`src/rtl/irq_pkg.sv`:
```
// Shared types and helpers for the prioritising interrupt controller.
package irq_pkg;

  typedef enum logic [1:0] {
    IDLE = 2'd0,
    REQ  = 2'd1,
    SVC  = 2'd2
  } irq_state_e;

  // Byte distance between consecutive handler entry points.
  localparam int VEC_STRIDE = 4;

  // Upper bound on source count; helpers work on vectors of this width.
  localparam int MAX_SRC = 32;

  // Index of the highest set bit (0 when the vector is empty).
  function automatic int msb_index(input logic [MAX_SRC-1:0] v);
    int idx;
    idx = 0;
    for (int i = 0; i < MAX_SRC; i++) begin
      if (v[i]) idx = i;
    end
    return idx;
  endfunction

  // One-hot vector with bit idx set.
  function automatic logic [MAX_SRC-1:0] onehot(input int idx);
    return MAX_SRC'(1) << idx;
  endfunction

endpackage

```
`src/rtl/irq_edge_sync.sv`:
```
// Two-flop synchroniser for one asynchronous request pin, followed by a
// rising-edge detector. The rise pulse lasts one cycle, so a level held high
// produces exactly one event.
module irq_edge_sync (
  input  logic clk,
  input  logic rst,
  input  logic pin,
  output logic rise
);

  logic meta;
  logic sync;
  logic prev;

  // Synchroniser chain plus the delayed copy used for edge detection.
  // NOTE: sequential state uses non-blocking assignments so every flop samples
  // the pre-edge value of its neighbour; blocking here would collapse the chain.
  always_ff @(posedge clk) begin
    if (!rst) begin
      meta <= 1'b0;
      sync <= 1'b0;
      prev <= 1'b0;
    end else begin
      meta <= pin;
      sync <= meta;
      prev <= sync;
    end
  end

  assign rise = sync & ~prev;

endmodule

```
`src/rtl/irq_controller.sv`:
```
// Prioritising interrupt controller in front of the pipeline's trap entry.
// Synchronises and edge-detects N_SRC request pins, keeps a pending bit per
// source, picks the highest eligible index, and runs a req/ack handshake.
// Acknowledged sources are tracked in isr until the handler's mret.
// Build option: define IRQ_NEST_EN to allow a higher-index source to preempt
// an in-service handler; without it only one source is in service at a time.
module irq_controller
  import irq_pkg::*;
#(
  parameter int unsigned          N_SRC    = 3,
  parameter int unsigned          WIDTH    = 32,
  parameter logic [WIDTH-1:0]     VEC_BASE = WIDTH'(32'h0000_0100),
  localparam int unsigned         CW       = (N_SRC > 1) ? $clog2(N_SRC) : 1
) (
  input  logic             clk,
  input  logic             rst,
  input  logic [N_SRC-1:0] irq_in,
  input  logic             ie,
  input  logic             int_ack,
  input  logic             mret,
  output logic             int_req,
  output logic [CW-1:0]    int_cause,
  output logic [WIDTH-1:0] int_vec,
  output logic [N_SRC-1:0] pending_o,
  output logic             in_service
);

  logic [N_SRC-1:0] rise;
  logic [N_SRC-1:0] pending_q;
  logic [N_SRC-1:0] pending_d;
  logic [N_SRC-1:0] isr_q;
  logic [N_SRC-1:0] isr_d;
  irq_state_e       state_q;
  irq_state_e       state_d;
  logic [CW-1:0]    cause_q;
  logic [CW-1:0]    cause_d;
  logic [CW-1:0]    sel;
  logic             eligible;
  logic             ack_take;
  logic             mret_take;

  // One synchroniser/edge detector per source.
  for (genvar g = 0; g < N_SRC; g++) begin : g_sync
    irq_edge_sync u_sync (
      .clk  (clk),
      .rst  (rst),
      .pin  (irq_in[g]),
      .rise (rise[g])
    );
  end

  // Handshake events that actually take effect: ack only while requesting,
  // mret only when something is in service (which implies not IDLE).
  assign ack_take  = (state_q == REQ) && int_ack;
  assign mret_take = mret && (state_q != IDLE) && (|isr_q);

`ifdef IRQ_NEST_EN
  int isr_top;
  assign isr_top = msb_index(MAX_SRC'(isr_q));
`endif

  // Fixed-priority arbiter: highest pending index that may run now.
  // NOTE: every output of a combinational block gets a default first, so no
  // path leaves a value held and no latch is inferred.
  always_comb begin
    eligible = 1'b0;
    sel      = '0;
    for (int i = 0; i < int'(N_SRC); i++) begin
`ifdef IRQ_NEST_EN
      if (pending_q[i] && ((isr_q == '0) || (i > isr_top))) begin
`else
      if (pending_q[i] && (isr_q == '0)) begin
`endif
        eligible = 1'b1;
        sel      = CW'(i);
      end
    end
    eligible = eligible & ie;
  end

  // Pending bits: the acknowledged source is cleared, then fresh edges are
  // merged in, so an edge in the ack cycle survives as a new event.
  always_comb begin
    pending_d = pending_q;
    if (ack_take) pending_d = pending_d & ~N_SRC'(onehot(int'(cause_q)));
    pending_d = pending_d | rise;
  end

  // In-service set: mret retires the highest level, ack adds the granted one.
  always_comb begin
    isr_d = isr_q;
    if (mret_take) isr_d = isr_d & ~N_SRC'(onehot(msb_index(MAX_SRC'(isr_q))));
    if (ack_take)  isr_d = isr_d | N_SRC'(onehot(int'(cause_q)));
  end

  // Handshake FSM next state; the granted cause is frozen while in REQ.
  always_comb begin
    state_d = state_q;
    cause_d = cause_q;
    unique case (state_q)
      IDLE: begin
        if (eligible) begin
          state_d = REQ;
          cause_d = sel;
        end
      end
      REQ: begin
        if (ack_take) state_d = SVC;
      end
      SVC: begin
        if (mret_take && (isr_d == '0)) begin
          state_d = IDLE;
`ifdef IRQ_NEST_EN
        end else if (eligible) begin
          state_d = REQ;
          cause_d = sel;
`endif
        end
      end
      default: state_d = IDLE;
    endcase
  end

  // State, cause, pending and in-service registers.
  always_ff @(posedge clk) begin
    if (!rst) begin
      state_q   <= IDLE;
      cause_q   <= '0;
      pending_q <= '0;
      isr_q     <= '0;
    end else begin
      state_q   <= state_d;
      cause_q   <= cause_d;
      pending_q <= pending_d;
      isr_q     <= isr_d;
    end
  end

  assign int_req    = (state_q == REQ);
  assign int_cause  = cause_q;
  assign int_vec    = VEC_BASE + (WIDTH'(cause_q) * WIDTH'(VEC_STRIDE));
  assign pending_o  = pending_q;
  assign in_service = |isr_q;

endmodule

```
`config.mk`:
```
export PLATFORM = ihp-sg13g2
export DESIGN_NAME = irq_controller
export DESIGN_NICKNAME = d
export VERILOG_FILES = /design/src/rtl/irq_pkg.sv /design/src/rtl/irq_edge_sync.sv /design/src/rtl/irq_controller.sv
export SDC_FILE = /design/constraint.sdc
export NUM_CORES = 1
export LEC_CHECK = 0
export ABC_AREA = 1
export BUFFER_PORTS_ARGS = -buffer_cell sg13g2_buf_1
export CAP_MARGIN = 5
export CORE_MARGIN = 30
export CORE_UTILIZATION = 45
export DETAILED_ROUTE_END_ITERATION = 8
export PLACE_DENSITY = 0.79
export SYNTH_ARGS = -nofsm -noshare
export SYNTH_HDL_FRONTEND = slang
export SYNTH_SLANG_ARGS = --single-unit
```
`constraint.sdc`:
```
create_clock -name clk -period 1.15 [get_ports clk]
set_input_delay 0.1725 -clock clk [delete_from_list [all_inputs] [get_ports clk]]
set_output_delay 0.1725 -clock clk [all_outputs]
set_load 0.01 [all_outputs]
```
# After elaboration in Yosys (flattened, before gate mapping)
# Index checks and enable logic that the tools add are counted.
[totals] reg_bits=19 wordCells=63 input_bits=8 out_inout_bits=39
[classes] n_eq_ne=5 n_shift=2 muxes=15 reduce_logical=14 bitwise=13 n_addsub=1
[ops] op="$mux 32" n=2
[ops] op="$shl 1x32->3 const A" n=1
[ops] op="$add 9x4->10 const A" n=1
[ops] op="$mux 3" n=3
[ops] op="$mux 2" n=4
[ops] op="$logic_and 1x1->1" n=7
[ops] op="$and 3x3->3" n=2
[ops] op="$logic_not 3->1" n=2
[ops] op="$not 3->3" n=2
[ops] op="$or 3x3->3" n=2
[ops] op="$pmux 2 s3" n=1
[ops] op="$mux 1" n=5
[ops] op="$and 1x1->1" n=4
[ops] op="$ne 2x2->1 const B" n=2
[ops] op="$not 1->1" n=3
[ops] op="$reduce_and 3->1" n=1
[ops] op="$reduce_or 3->1" n=1
[ops] op="$shl 1x2->3 const A" n=1
[ops] op="$eq 2x1->1 const B" n=1
[ops] op="$eq 2x2->1 const B" n=1
[ops] op="$logic_not 2->1" n=1
[ops] op="$ne 2x1->1 const B" n=1
[ops] op="$reduce_and 2->1" n=1
[ops] op="$reduce_bool 2->1" n=1

# Longest topological paths before layout
# Gate-level depths: netlist (run 1).
[logic_depth] ltp_word=14 depth_mapped=11 ltp_nobuf=11

# Modules after synthesis
# From an unflattened synthesis (run 1), not the netlist that was laid out.
[hier_totals] hier_cells=130 area_unflattened_um2=1841.6
[by_module_without_submodules] mod="irq_controller" cells_per_inst=94 area_per_inst_um2=1166.6 instances=1
[by_module_without_submodules] mod="irq_edge_sync" cells_per_inst=12 area_per_inst_um2=225.0 instances=3

# Worst setup path before layout (run 1)
# OpenSTA, ideal clock, no wires.
[synth_timing] path_type="register to register" from="register state_q[0]" to="register state_q[1]" path_slack_ns=0.246 path_buffers=0 t_arrival_ns=0.786 required_time_ns=1.032 synth_period_minus_slack_ns=0.904 setup_time_ns=0.118 stages_incl_launch_ff=11 path_cell_list="dfrbpq_1 inv_4 nor2_2 nand4_1 nand2_1 nor2b_1 nand2_2 nand2_2 nand2_2 nand2_2 nor2_2"
[synth_lines] element="start: declaration" line="irq_controller.sv:33" source="irq_state_e state_q;"
[synth_lines] element="start signal: assignment" line="irq_controller.sv:132" source="state_q <= state_d;"
[synth_lines] element="$eq 2x1->1 (*)"
[synth_lines] element="net int_req" line="irq_controller.sv:21" source="output logic int_req,"
[synth_lines] element="$logic_and 1x1->1" line="irq_controller.sv:54" source="assign ack_take = (state_q == REQ) && int_ack;"
[synth_lines] element="$mux 3" line="irq_controller.sv:93" source="if (ack_take) isr_d = isr_d | N_SRC'(onehot(int'(cause_q)));"
[synth_lines] element="$logic_not 3->1" line="irq_controller.sv:111" source="if (mret_take && (isr_d == '0)) begin"
[synth_lines] element="$logic_and 1x1->1" line="irq_controller.sv:111"
[synth_lines] element="$ne 2x2->1 (no line)"
[synth_lines] element="$reduce_and 3->1 (no line)"
# Mark *: on every way through the listed nets, which the timed path passes. The rest lies on a longest branch.
# A chain may end at the register's enable or synchronous reset.

# Final worst setup path (run 1)
[layout_timing] from="register state_q[0]" to="register state_q[1]"
[layout_via] elab_chain_len=10
[layout_rtl] element="$reduce_bool 2->1" line="irq_controller.sv:55" source="assign mret_take = mret && (state_q != IDLE) && (|isr_q);"
[layout_rtl] element="$logic_and 1x1->1 (2 in a row)" line="irq_controller.sv:55"
[layout_rtl] element="$mux 3" line="irq_controller.sv:92" source="if (mret_take) isr_d = isr_d & ~N_SRC'(onehot(msb_index(MAX_SRC'(isr_q))));"
[layout_rtl] element="$or 3x3->3" line="irq_controller.sv:93"
[layout_rtl] element="$mux 3" line="irq_controller.sv:93"
[layout_rtl] element="$logic_not 3->1" line="irq_controller.sv:111"
[layout_rtl] element="$logic_and 1x1->1" line="irq_controller.sv:111"
[layout_rtl] element="$ne 2x2->1 (no line)"
[layout_rtl] element="$reduce_and 3->1 (no line)"
# Parallel ways exist; a longest one is shown, timed or not.

==> results.txt, run 1 <==
From left edge to right edge, the die measures 123.1 microns. In this run the post-CTS setup repair buffer count came out at 0. From synthesis to final layout, the design area changed by 15.82%. The first detailed-routing pass took 4 iterations. Dividing the detail-routed via count by the number of cells gives 4.259. The flow inserted 0 tap cells.

Setup total negative slack: 0 ns. Critical path capture point type: a flip-flop. The largest fanout of any net on the critical path is 4. The number of instances resized during post-cts repair is 0. Synthesis instantiated 19 different standard cells from the library. The tools report the floorplan die area as 0.01514 sq mm. The critical path data required time is 1.22 ns, and the antenna violation net count after detailed routing is 0. The max-fanout violation count was 0.

Summed over all cells, the static leakage comes to 110.6 nW. The flip-flop and latch count after synthesis came out at 19. The critical path is of the reg -> reg type. The run gives 2 as the maximum root-to-sink buffer count. In this run the clock root is driven by a sg13g2_buf_2. The count of port buffers added during placement came out at 16. TritonCTS built the clock tree.

The tools report the largest net degree at the start of global routing as 9. The clock arrives with 0.003366 ns of skew. The logs give 707 for the vias after detailed routing and 3598 microns for the routed wire length.

The routed length per placed instance was 21.67 microns; the final weighted congestion in routability-driven placement was 0.5631. The half-perimeter wire length of the detailed placement result was 3167 microns. The effective utilization at floorplan was 47.40%. The final layout contains 175 nets. For the final core utilization, the log shows 54.90%. In this run the power density over the cells is 668.5 mW/mm^2. The post-layout minimum cycle time was 1.041 ns; the number of DRC violations after detailed-routing iteration 0 was 60. Based on the critical path, the design can be clocked at up to 960.4 MHz. The cell accounting for the most synthesized area was sg13g2_dfrbpq_1.

Data on the critical path arrives at its endpoint at 1.11 ns. The top cell type by area accounts for 52.03% of the synthesized area. The number of clock buffers added by TritonCTS is 5.

After clock tree synthesis, the clock-pin slew on the worst setup and hold paths is 0.05 ns. Global router's overall resource usage: 3.366%. Sorting the synthesized cells by how often they occur yields 33 x sg13g2_buf_1, 19 x sg13g2_dfrbpq_1, 17 x sg13g2_inv_1.

The region available for standard cell placement spans 0.003774 sq mm. The tools report the via count of the first global-routing pass as 753. Mapped cell area: 0.001789 sq mm.

The die is 123.1 microns tall. Yosys instantiated no cell more often than sg13g2_buf_1. The worst pin sits at a relative slew slack of 91.86%. The floorplan has 16 rows. The count of pins over their slew limit is 0. The repair_antennas step left the layout with diodes totalling 0. In this run the mean area of a mapped cell was 13.98 sq um. The startpoint type of the worst setup path was a flip-flop. The number of maximum-capacitance constraint violations was 0; the I/O pin count was 47. The number of antenna violations at the first check in global routing was 0.

Final-layout fill cell count: 221. Clock latency on the worst-skew pair, taken at its later pin, is 0.19 ns. The final-report hold violation count is 0. The H-tree was split into 2 levels. Global routing finished with a remaining overflow of 0. Summing the sequential cell areas from Yosys gives 52.03% of the chip area. The most used flip-flop cell after synthesis is sg13g2_dfrbpq_1.

The number of design rule violations left after detail routing came out at 0. Ranked by total cell area, the synthesized netlist is headed by sg13g2_dfrbpq_1 52%, sg13g2_buf_1 13%, sg13g2_nand2_1 6.5%, sg13g2_inv_1 5.2%, sg13g2_nand2_2 3.0%. The first global-routing pass estimated 5421 microns of wire. Setup repair after global routing left no endpoint under its margin.

For the pin with the worst max-slew slack, the measured transition is 0.2041 ns. The tools report the instance count of the mapped netlist as 128. The warning count from the yosys run is 1.

Counting every sink on the clock net gives 19. Setup violations remaining at the end of the flow were counted as 0. The final critical path takes up 90.54% of the cycle. The flow ran to the end, and the final reports show no timing, DRC or antenna violations.

In the final layout, the share of cells above drive strength 1 is 9.639%. The classification of the worst-slack hold path was in -> reg. VDD sags by at most 7.341 mV. The number of buffers inserted for hold repair after clock tree synthesis was 0.
placed cells by master, fill, tap and decap left out:
cell type and n:
sg13g2_inv_4 1, sg13g2_tiehi 20, sg13g2_nand2_1 16, sg13g2_a21oi_1 6, sg13g2_buf_1 18, sg13g2_nor2_1 7, sg13g2_nand4_1 1, sg13g2_nor3_2 2
sg13g2_inv_1 18, sg13g2_nand2_2 5, sg13g2_tielo 29, sg13g2_nand3_1 3, sg13g2_nor2b_1 1, sg13g2_buf_2 5, sg13g2_nor2_2 3, sg13g2_a22oi_1 2
sg13g2_dfrbpq_1 19, sg13g2_nand2b_1 4, sg13g2_nor3_1 3, sg13g2_o21ai_1 3
power breakdown:
group | internal (mW) | switching, mW | total [mW]
sequential | 0.947 | 0.0226 | 0.970
clock | 0.0889 | 0.134 | 0.223
combinational | 0.0586 | 0.134 | 0.193
registers in the layout (all words and copies together), names as in the netlist:
name / count
g_sync.u_sync.meta: 3
pending_o: 3
g_sync.u_sync.prev: 3
state_q: 2
int_cause: 2
isr_q: 3
g_sync.u_sync.sync: 3
per-stage QoR:
| step | total power, mW | worst slack, ns | instance area, sq um | cells | hold WS (ns) |
|---|---|---|---|---|---|
| CTS | 1.385 | 0.1152 | 2072 | 166 | 0.1201 |
| global route | 1.446 | 0.007770 | 2072 | 166 | 0.1059 |
| floorplan | 1.134 | 0.2458 | 2130 | 175 | 0.2412 |
| global placement | 1.161 | 0.1777 | 2021 | 160 | 0.2439 |
| finish | 1.385 | 0.1087 | 2072 | 166 | 0.1223 |
| detailed placement | 1.168 | 0.1338 | 2021 | 160 | 0.2520 |
kinds of logic (layout without fill, tap and decap cells):
kind of cell    after synthesis  in the layout  synth area share (%)
simple gates                 45             45                 22.21
buf+inv                      51             42                 19.17
other cells                   2             49                0.8114
flops                        19             19                 52.03
compound gates               11             11                 5.777
layer usage:
layer | global-route usage, % | part of all wire (%) | wire (microns)
Metal3 | 5.519 | 43 | 1564
Metal5 | 0 | 0 | 0
Metal4 | 0 | 1.2 | 42
Metal2 | 8.242 | 55 | 1992
layout make-up:
cell class	count	area (sq um)	share of cell area, %
multi-input cells	56	500.8	24.17
repair buffers	18	130.6	6.305
clock buffers	5	45.36	2.189
inverters	18	103.4	4.991
flip-flops and latches	19	930.8	44.92
tie cells	49	355.6	17.16
clock inverters	1	5.443	0.2627
worst paths after layout:
| check | start | end | slack (ns) | cells after the start |
|---|---|---|---|---|
| worst max-delay path | state_q[0] | state_q[1] | 0.11 | 10 |
| worst min-delay path | irq_in[1] | g_sync[1].u_sync.meta | 0.12 | 3 |
| worst min register to register | g_sync[0].u_sync.meta | g_sync[0].u_sync.sync | 0.27 | 2 |
| worst max register to register | state_q[0] | state_q[1] | 0.11 | 10 |
worst max-delay path, cell delays in order (launching register included):
cell and delay (ns):
sg13g2_dfrbpq_1 0.23, sg13g2_inv_4 0.04, sg13g2_nor2_2 0.09, sg13g2_nand4_1 0.20, sg13g2_nand2_1 0.08, sg13g2_nor2b_1 0.05, sg13g2_nand2_2 0.04, sg13g2_nand2_2 0.06
sg13g2_nand2_2 0.04, sg13g2_nand2_2 0.05, sg13g2_nor2_2 0.04
No activity file was read; power rests on OpenSTA's default activity.
==> run 2, diff against run 1 <==
--- a/config.mk
+++ b/config.mk
@@ -8,10 +8,11 @@
 export ABC_AREA = 1
 export BUFFER_PORTS_ARGS = -buffer_cell sg13g2_buf_1
 export CAP_MARGIN = 5
-export CORE_MARGIN = 30
-export CORE_UTILIZATION = 45
+export CORE_AREA = 30 30 93 96
 export DETAILED_ROUTE_END_ITERATION = 8
-export PLACE_DENSITY = 0.79
+export DIE_AREA = 0 0 123 126
+export MAX_ROUTING_LAYER = Metal4
+export PLACE_DENSITY = 0.8
 export SYNTH_ARGS = -nofsm -noshare
 export SYNTH_HDL_FRONTEND = slang
 export SYNTH_SLANG_ARGS = --single-unit
==> results.txt, run 2 (same netlist as run 1, synthesis figures left out) <==
The flow ran to the end, and the final reports show no timing, DRC or antenna violations. The Metal2 wire length was 2158 microns (was 1992 microns); the tightest slew margin relative to the limit was 91.14% (was 91.86%). Most common cell after layout, fill and taps aside: sg13g2_tielo (unchanged). The half-perimeter wire length of the detailed placement result was 3226 microns (was 3167 microns).

For the final-layout fill cell count, the log shows 243 (was 221). Final setup skew: 0.004382 ns (was 0.003366 ns). Leading cell types in the layout, fill and taps excluded: 29 x sg13g2_tielo, 20 x sg13g2_tiehi, 19 x sg13g2_dfrbpq_1 (unchanged).

Delay of the slowest cell on the worst path: 0.23 ns (about the same). Fraction of final layout cells with drive strength greater than 1: 9.697% (was 9.639%). Critical path capture point type: a flip-flop (unchanged). Startpoint type of the worst setup path: a flip-flop (unchanged).

The number of instances resized during post-cts repair is 0 (unchanged). The number of buffers inserted for hold repair after clock tree synthesis is 0 (unchanged). The tools report the effective utilization at floorplan as 44.62% (was 47.40%). The signed area change from the synthesized netlist to the final layout was 15.42% (was 15.82%); the die boundary height was 126 microns (was 123.1 microns). The run gives 4.714% (was 3.366%) as the global router's overall resource usage.

Cell with the biggest individual delay on the critical path: sg13g2_dfrbpq_1 (unchanged). For the largest net degree at the start of global routing, the log shows 9 (unchanged). The number of cell instances on the worst register-to-register path is 10 (unchanged). Maximum root-to-sink buffer count: 2 (unchanged). The net total in the final layout was 174 (was 175); the post-layout minimum cycle time was 1.032 ns (was 1.041 ns). The reg2reg setup slack was 0.12 ns (was 0.11 ns).

The tools report the startpoint of the worst hold path as irq_in[1] (unchanged). Number of well taps: 0 (unchanged). The tools report the total power consumption of the routed design as 1.384 mW (was 1.385 mW). Worst-path cell chain: inv_4 > nor2_2 > nand4_1 > nand2_1 > nor2b_1 > nand2_2 > nand2_2 > nand2_2 > nand2_2 > nor2_2 (unchanged). For the number of DRC violations after detailed-routing iteration 0, the log shows 41 (was 60). Class of the most critical setup path: reg -> reg (unchanged). For the vias after detailed routing, the log shows 675 (was 707). The final weighted congestion in routability-driven placement is 0.6697 (was 0.5631), and the leakage component of the power is 126.0 nW (was 110.6 nW). TritonCTS built the clock tree.

Setup repair after global routing left no endpoint under its margin. For the number of sinks driven by the clock tree, the log shows 19 (unchanged). The clock latency on the worst-skew pair was 0.19 ns (about the same). The classification of the worst-slack hold path is in -> reg (unchanged). The run gives 0 (unchanged) as the final antenna diode count. The Metal4 layer wire length in the routed design came out at 65 microns (was 42 microns). The tools report the floorplan die area as 0.01550 sq mm (was 0.01514 sq mm).

The multi-input combinational cell area was 500.8 sq um (unchanged); the peak supply drop was 3.154 mV (was 7.341 mV). The wire length on Metal3 was 1418 microns (was 1564 microns); the routed length per placed instance was 22.07 microns (was 21.67 microns). The via count of the first global-routing pass is 728 (was 753). For the number of antenna violations at the first check in global routing, the log shows 0 (unchanged). Clock input transition at the sequential cells of the worst setup and hold paths: 0.05 ns (about the same).

The dominant cell type by count on the critical path was sg13g2_nand2_2 (unchanged). The clock buffer count from CTS came out at 5 (unchanged). The final period utilization works out to 89.72% (was 90.54%). The tools report the number of maximum-capacitance constraint violations as 0 (unchanged). The final setup violation count is 0 (unchanged). The top layer used by detailed routing was Metal4 (unchanged). The tools report the reg-to-reg critical path startpoint as state_q[0] (unchanged). The tools report the number of design rule violations left after detail routing as 0 (unchanged). The pin slew with the least headroom to its limit was 0.2221 ns (was 0.2041 ns).

The tools report the I/O pin count as 47 (unchanged). The x dimension of the die works out to 123 microns (was 123.1 microns). The logs give 2 (unchanged) for the count of H-tree levels built during CTS and 0 (unchanged) for the post-CTS setup repair buffer count. Terminating pin of the worst hold path: g_sync[1].u_sync.meta (unchanged). The final core utilization is 51.49% (was 54.90%).

For the row count, the log shows 17 (was 16). The largest fanout of any net on the critical path is 4 (unchanged), and the count of pins over their slew limit is 0 (unchanged). The area of the core is 0.004010 sq mm (was 0.003774 sq mm), and the power per cell area is 670.5 mW/mm^2 (was 668.5 mW/mm^2).

The tools report the max-fanout violation count as 0 (unchanged). The critical path data required time came out at 1.22 ns (about the same). The tools report the overflow left after global routing as 0 (unchanged). The tools report the routed wire length as 3642 microns (was 3598 microns).

For the setup total negative slack, the log shows 0 ns (unchanged). The antenna violation net count after detailed routing is 0 (unchanged), and the worst hold path cell count is 3 (unchanged). Cell at the root of the clock tree: sg13g2_buf_2 (unchanged). The run gives 5328 microns (was 5421 microns) as the global-route wire length before repair. For the data arrival time of the critical path, the log shows 1.10 ns (was 1.11 ns). The count of port buffers added during placement was 16 (unchanged); the register area was 930.8 sq um (unchanged).

For the final-report hold violation count, the log shows 0 (unchanged). The detailed-router iteration count before antenna repair came out at 4 (unchanged). The via density per instance works out to 4.091 (was 4.259). Fmax: 969.2 MHz (was 960.4 MHz). The destination of the worst register-to-register timing path is state_q[1] (unchanged).
-- run 2: worst max path at each step --
stage | endpoint | cells past startpoint | startpoint
after CTS | state_q[1] | 10 | state_q[0]
after global routing | state_q[1] | 10 | state_q[0]
final | state_q[1] | 10 | state_q[0]
after floorplan | state_q[1] | 10 | state_q[0]
after detailed placement | state_q[1] | 10 | state_q[0]
after global placement | state_q[1] | 10 | state_q[0]
-- run 2: power breakdown --
part | total, mW | internal [mW] | switching [mW]
logic | 0.192 | 0.0575 | 0.135
registers | 0.969 | 0.947 | 0.0218
clock network | 0.223 | 0.0888 | 0.134
total | 1.38 | 1.09 | 0.291
-- run 2: per-layer routing --
metal | GRT usage [%] | up-vias
Metal5 | - | -
Metal4 | 0 | 0
Metal3 | 4.885 | 15
Metal2 | 9.202 | 260
Metal1 | - | 400
-- run 2: per-stage QoR --
step / setup WS, ns / area, sq um / hold slack [ns] / cells
floorplan: 0.2458 / 2130 / 0.2412 / 175
detailed placement: 0.1244 / 2014 / 0.2469 / 159
global placement: 0.1548 / 2014 / 0.2453 / 159
finish: 0.1182 / 2065 / 0.1194 / 165
global route: 0.009808 / 2065 / 0.1003 / 165
CTS: 0.1041 / 2065 / 0.1078 / 165
-- run 2: cell type report --
cell class	count	area share, %
sequential	19	45.08
multi-input combinational	56	24.25
tie	49	17.22
timing repair buffer	17	5.975
inverter	18	5.009
clock buffer	5	2.197
clock inverter	1	0.2636
-- run 2: critical path: cells and delay by family, from the launching register on --
family	cells	cell delay [ns]
DFF	1	0.23
buffers and inverters	1	0.04
and+or+nand+nor	9	0.65
==> run 3, diff against run 2 <==
--- a/config.mk
+++ b/config.mk
@@ -5,14 +5,14 @@
 export SDC_FILE = /design/constraint.sdc
 export NUM_CORES = 1
 export LEC_CHECK = 0
-export ABC_AREA = 1
 export BUFFER_PORTS_ARGS = -buffer_cell sg13g2_buf_1
 export CAP_MARGIN = 5
 export CORE_AREA = 30 30 93 96
 export DETAILED_ROUTE_END_ITERATION = 8
 export DIE_AREA = 0 0 123 126
 export MAX_ROUTING_LAYER = Metal4
-export PLACE_DENSITY = 0.8
+export PLACE_DENSITY = 0.77
+export RECOVER_POWER = 100
 export SYNTH_ARGS = -nofsm -noshare
 export SYNTH_HDL_FRONTEND = slang
 export SYNTH_SLANG_ARGS = --single-unit
==> results.txt, run 3 <==
The logs give 155 (was 174) for the net total in the final layout and 249 (was 243) for the final-layout fill cell count. The clock buffer count from CTS came out at 5 (unchanged). The class of the most critical setup path is reg -> reg (unchanged). The critical path data required time was 1.20 ns (was 1.22 ns).

Effective utilization at floorplan: 41.90% (was 44.62%). The fraction of final layout cells with drive strength greater than 1 came out at 4.110% (was 9.697%). Startpoint type of the worst setup path: a flip-flop (unchanged). The post-layout minimum cycle time is 0.9852 ns (was 1.032 ns), and the power per cell area is 637.0 mW/mm^2 (was 670.5 mW/mm^2). The via count of the first global-routing pass is 646 (was 728), and the setup total negative slack is 0 ns (unchanged).

Count of H-tree levels built during CTS: 2 (unchanged). The most frequent cell after synthesis is sg13g2_buf_1 (unchanged). The run gives 2927 microns (was 3226 microns) as the half-perimeter wire length of the detailed placement result. The tools report the number of sinks driven by the clock tree as 19 (unchanged).

The number of design rule violations left after detail routing came out at 0 (unchanged). The signed area change from the synthesized netlist to the final layout was 15.98% (was 15.42%); the fmax was 1015 MHz (was 969.2 MHz). The tools report the final setup skew as 0.006080 ns (was 0.004382 ns). The max-fanout violation count is 0 (unchanged), and the largest net degree at the start of global routing is 9 (unchanged). For the instance count of the mapped netlist, the log shows 109 (was 128).

The antenna violation net count after detailed routing came out at 0 (unchanged). Via density per instance: 4.089 (was 4.091). The I/O pin count was 47 (unchanged); the count of port buffers added during placement was 16 (unchanged). Setup repair after global routing left no endpoint under its margin. The final period utilization came out at 85.67% (was 89.72%). The die boundary height came out at 126 microns (unchanged).

The detailed-router iteration count before antenna repair was 4 (unchanged). The share of the yosys chip area belonging to registers is 55.40% (was 52.03%). The pin slew with the least headroom to its limit is 0.2830 ns (was 0.2221 ns), and the final setup violation count is 0 (unchanged). The maximum root-to-sink buffer count was 2 (unchanged); the clock latency on the worst-skew pair was 0.19 ns (about the same). The total power consumption of the routed design is 1.241 mW (was 1.384 mW), and the post-CTS setup repair buffer count is 0 (unchanged).

The largest fanout of any net on the critical path was 6 (was 4). Commonest cells in the netlist: 33 x sg13g2_buf_1, 19 x sg13g2_dfrbpq_1, 9 x sg13g2_and2_1 (was 33 x sg13g2_buf_1, 19 x sg13g2_dfrbpq_1, 17 x sg13g2_inv_1). The classification of the worst-slack hold path is in -> reg (unchanged).

Area contributors post-synth: sg13g2_dfrbpq_1 55%, sg13g2_buf_1 14%, sg13g2_and2_1 4.9%, sg13g2_o21ai_1 3.8%, sg13g2_inv_1 2.3% (was sg13g2_dfrbpq_1 52%, sg13g2_buf_1 13%, sg13g2_nand2_1 6.5%, sg13g2_inv_1 5.2%, sg13g2_nand2_2 3.0%). The warning count from the yosys run was 1 (unchanged); the area of the core was 0.004010 sq mm (unchanged). The x dimension of the die came out at 123 microns (unchanged).

The logs give 0 (unchanged) for the final antenna diode count and 0 (unchanged) for the final-report hold violation count. The most used flip-flop cell after synthesis was sg13g2_dfrbpq_1 (unchanged). TritonCTS built the clock tree. The logs give 1.04 ns (was 1.10 ns) for the data arrival time of the critical path and 0 (unchanged) for the number of maximum-capacitance constraint violations. Cell accounting for the most synthesized area: sg13g2_dfrbpq_1 (unchanged).

The logs give 597 (was 675) for the vias after detailed routing and 0.6628 (was 0.6697) for the final weighted congestion in routability-driven placement. The run gives 0.1245 ns (was 0.1194 ns) as the smallest hold slack. The tools report the number of well taps as 0 (unchanged). The clock input transition at the sequential cells of the worst setup and hold paths is 0.05 ns (about the same), and the number of DRC violations after detailed-routing iteration 0 is 22 (was 41). The global router's overall resource usage is 4.346% (was 4.714%). The mapped cell area came out at 0.001680 sq mm (was 0.001789 sq mm). For the leakage component of the power, the log shows 132.1 nW (was 126.0 nW). The tools report the cell at the root of the clock tree as sg13g2_buf_2 (unchanged). The number of instances resized during post-cts repair is 0 (unchanged), and the number of different library cells in the post-synthesis netlist is 22 (was 19). The count of pins over their slew limit came out at 0 (unchanged). Most common cell after layout, fill and taps aside: sg13g2_tielo (unchanged).

The floorplan die area came out at 0.01550 sq mm (unchanged). The flow ran to the end, and the final reports show no timing, DRC or antenna violations. The number of antenna violations at the first check in global routing came out at 0 (unchanged). Leading cell types in the layout, fill and taps excluded: 29 x sg13g2_tielo, 20 x sg13g2_tiehi, 19 x sg13g2_dfrbpq_1 (unchanged). For the tightest slew margin relative to the limit, the log shows 88.71% (was 91.14%). For the global-route wire length before repair, the log shows 4939 microns (was 5328 microns). The number of buffers inserted for hold repair after clock tree synthesis is 0 (unchanged), and the flip-flop and latch count after synthesis is 19 (unchanged). The routed length per placed instance was 23.09 microns (was 22.07 microns). The routed wire length came out at 3371 microns (was 3642 microns).

The peak supply drop was 3.103 mV (was 3.154 mV). The critical path capture point type is a flip-flop (unchanged). The tools report the overflow left after global routing as 0 (unchanged). The run gives 17 (unchanged) as the row count.

The fraction of synthesized cell area taken by the top area cell type is 55.40% (was 52.03%), and the post-synthesis area per instance is 15.41 sq um (was 13.98 sq um).
run 3: cell types whose count changed in the layout (fill, tap and decap cells not counted), moves of 3 or more:
cell | previous run | this run
sg13g2_nand2_2 | 5 | 0
sg13g2_nor2b_1 | 1 | 4
sg13g2_nor2_2 | 3 | 0
sg13g2_o21ai_1 | 3 | 7
sg13g2_inv_1 | 18 | 8
sg13g2_nand2_1 | 16 | 2
sg13g2_nor2_1 | 7 | 4
sg13g2_and2_1 | 0 | 9
run 3: worst paths after layout:
path / startpoint / end / slack (ns) / depth (start not counted)
worst max-delay path: isr_q[2] / int_cause[0] / 0.16 / 3
worst min-delay path: irq_in[0] / g_sync[0].u_sync.meta / 0.12 / 2
worst max register to register: isr_q[2] / int_cause[0] / 0.16 / 3
worst min register to register: g_sync[1].u_sync.meta / g_sync[1].u_sync.sync / 0.27 / 1
run 3: worst max-delay path, stage by stage (launching register included):
cell             delay, ns
sg13g2_dfrbpq_1       0.23
sg13g2_nor3_1         0.17
sg13g2_nand4_1        0.30
sg13g2_o21ai_1        0.16
run 3: cell type report:
cell class | count | area, sq um | area share, %
Multi-Input combinational cell | 48 | 450.0 | 23.09
Clock buffer | 5 | 45.36 | 2.328
Tie cell | 49 | 355.6 | 18.25
Timing Repair Buffer | 17 | 123.4 | 6.331
Inverter | 7 | 38.10 | 1.955
Sequential cell | 19 | 930.8 | 47.77
Clock inverter | 1 | 5.443 | 0.2793
run 3: routing by layer:
| metal | vias up | GRT usage (%) | wire length, microns | share of wire, % |
|---|---|---|---|---|
| Metal1 | 359 | - | - | - |
| Metal2 | 232 | 8.396 | 2096 | 62 |
| Metal3 | 6 | 4.570 | 1257 | 37 |
| Metal4 | 0 | 0 | 17 | 0.50 |
| Metal5 | - | - | 0 | 0 |
run 3: report_power, final:
part,switching (mW),internal [mW],total [mW]
Combinational,0.0624,0.0257,0.0882
Sequential,0.0115,0.917,0.929
Clock,0.135,0.0889,0.225
Total,0.209,1.03,1.24
run 3: metrics by stage:
stage	area, sq um	cells	util [%]	worst slack [ns]
6_report	1949	146	48.60	0.1648
5_1_grt	1949	146	48.60	0.1031
4_1_cts	1956	146	48.78	0.2126
3_5_place_dp	1905	140	47.51	0.2260
3_3_place_gp	1905	140	47.51	0.2467
2_1_floorplan	2021	156	-	0.3663
run 3: logic make-up (layout without fill, tap and decap cells):
group	count (synthesis)	after routing	share of synthesized area, %
xor gates and xnor gates	1	1	0.8640
other	2	49	0.8640
and+or+nand+nor	33	33	18.47
AOI/OAI and AO/OA	14	14	7.877
buffers and inverters	40	30	16.52
DFF	19	19	55.40
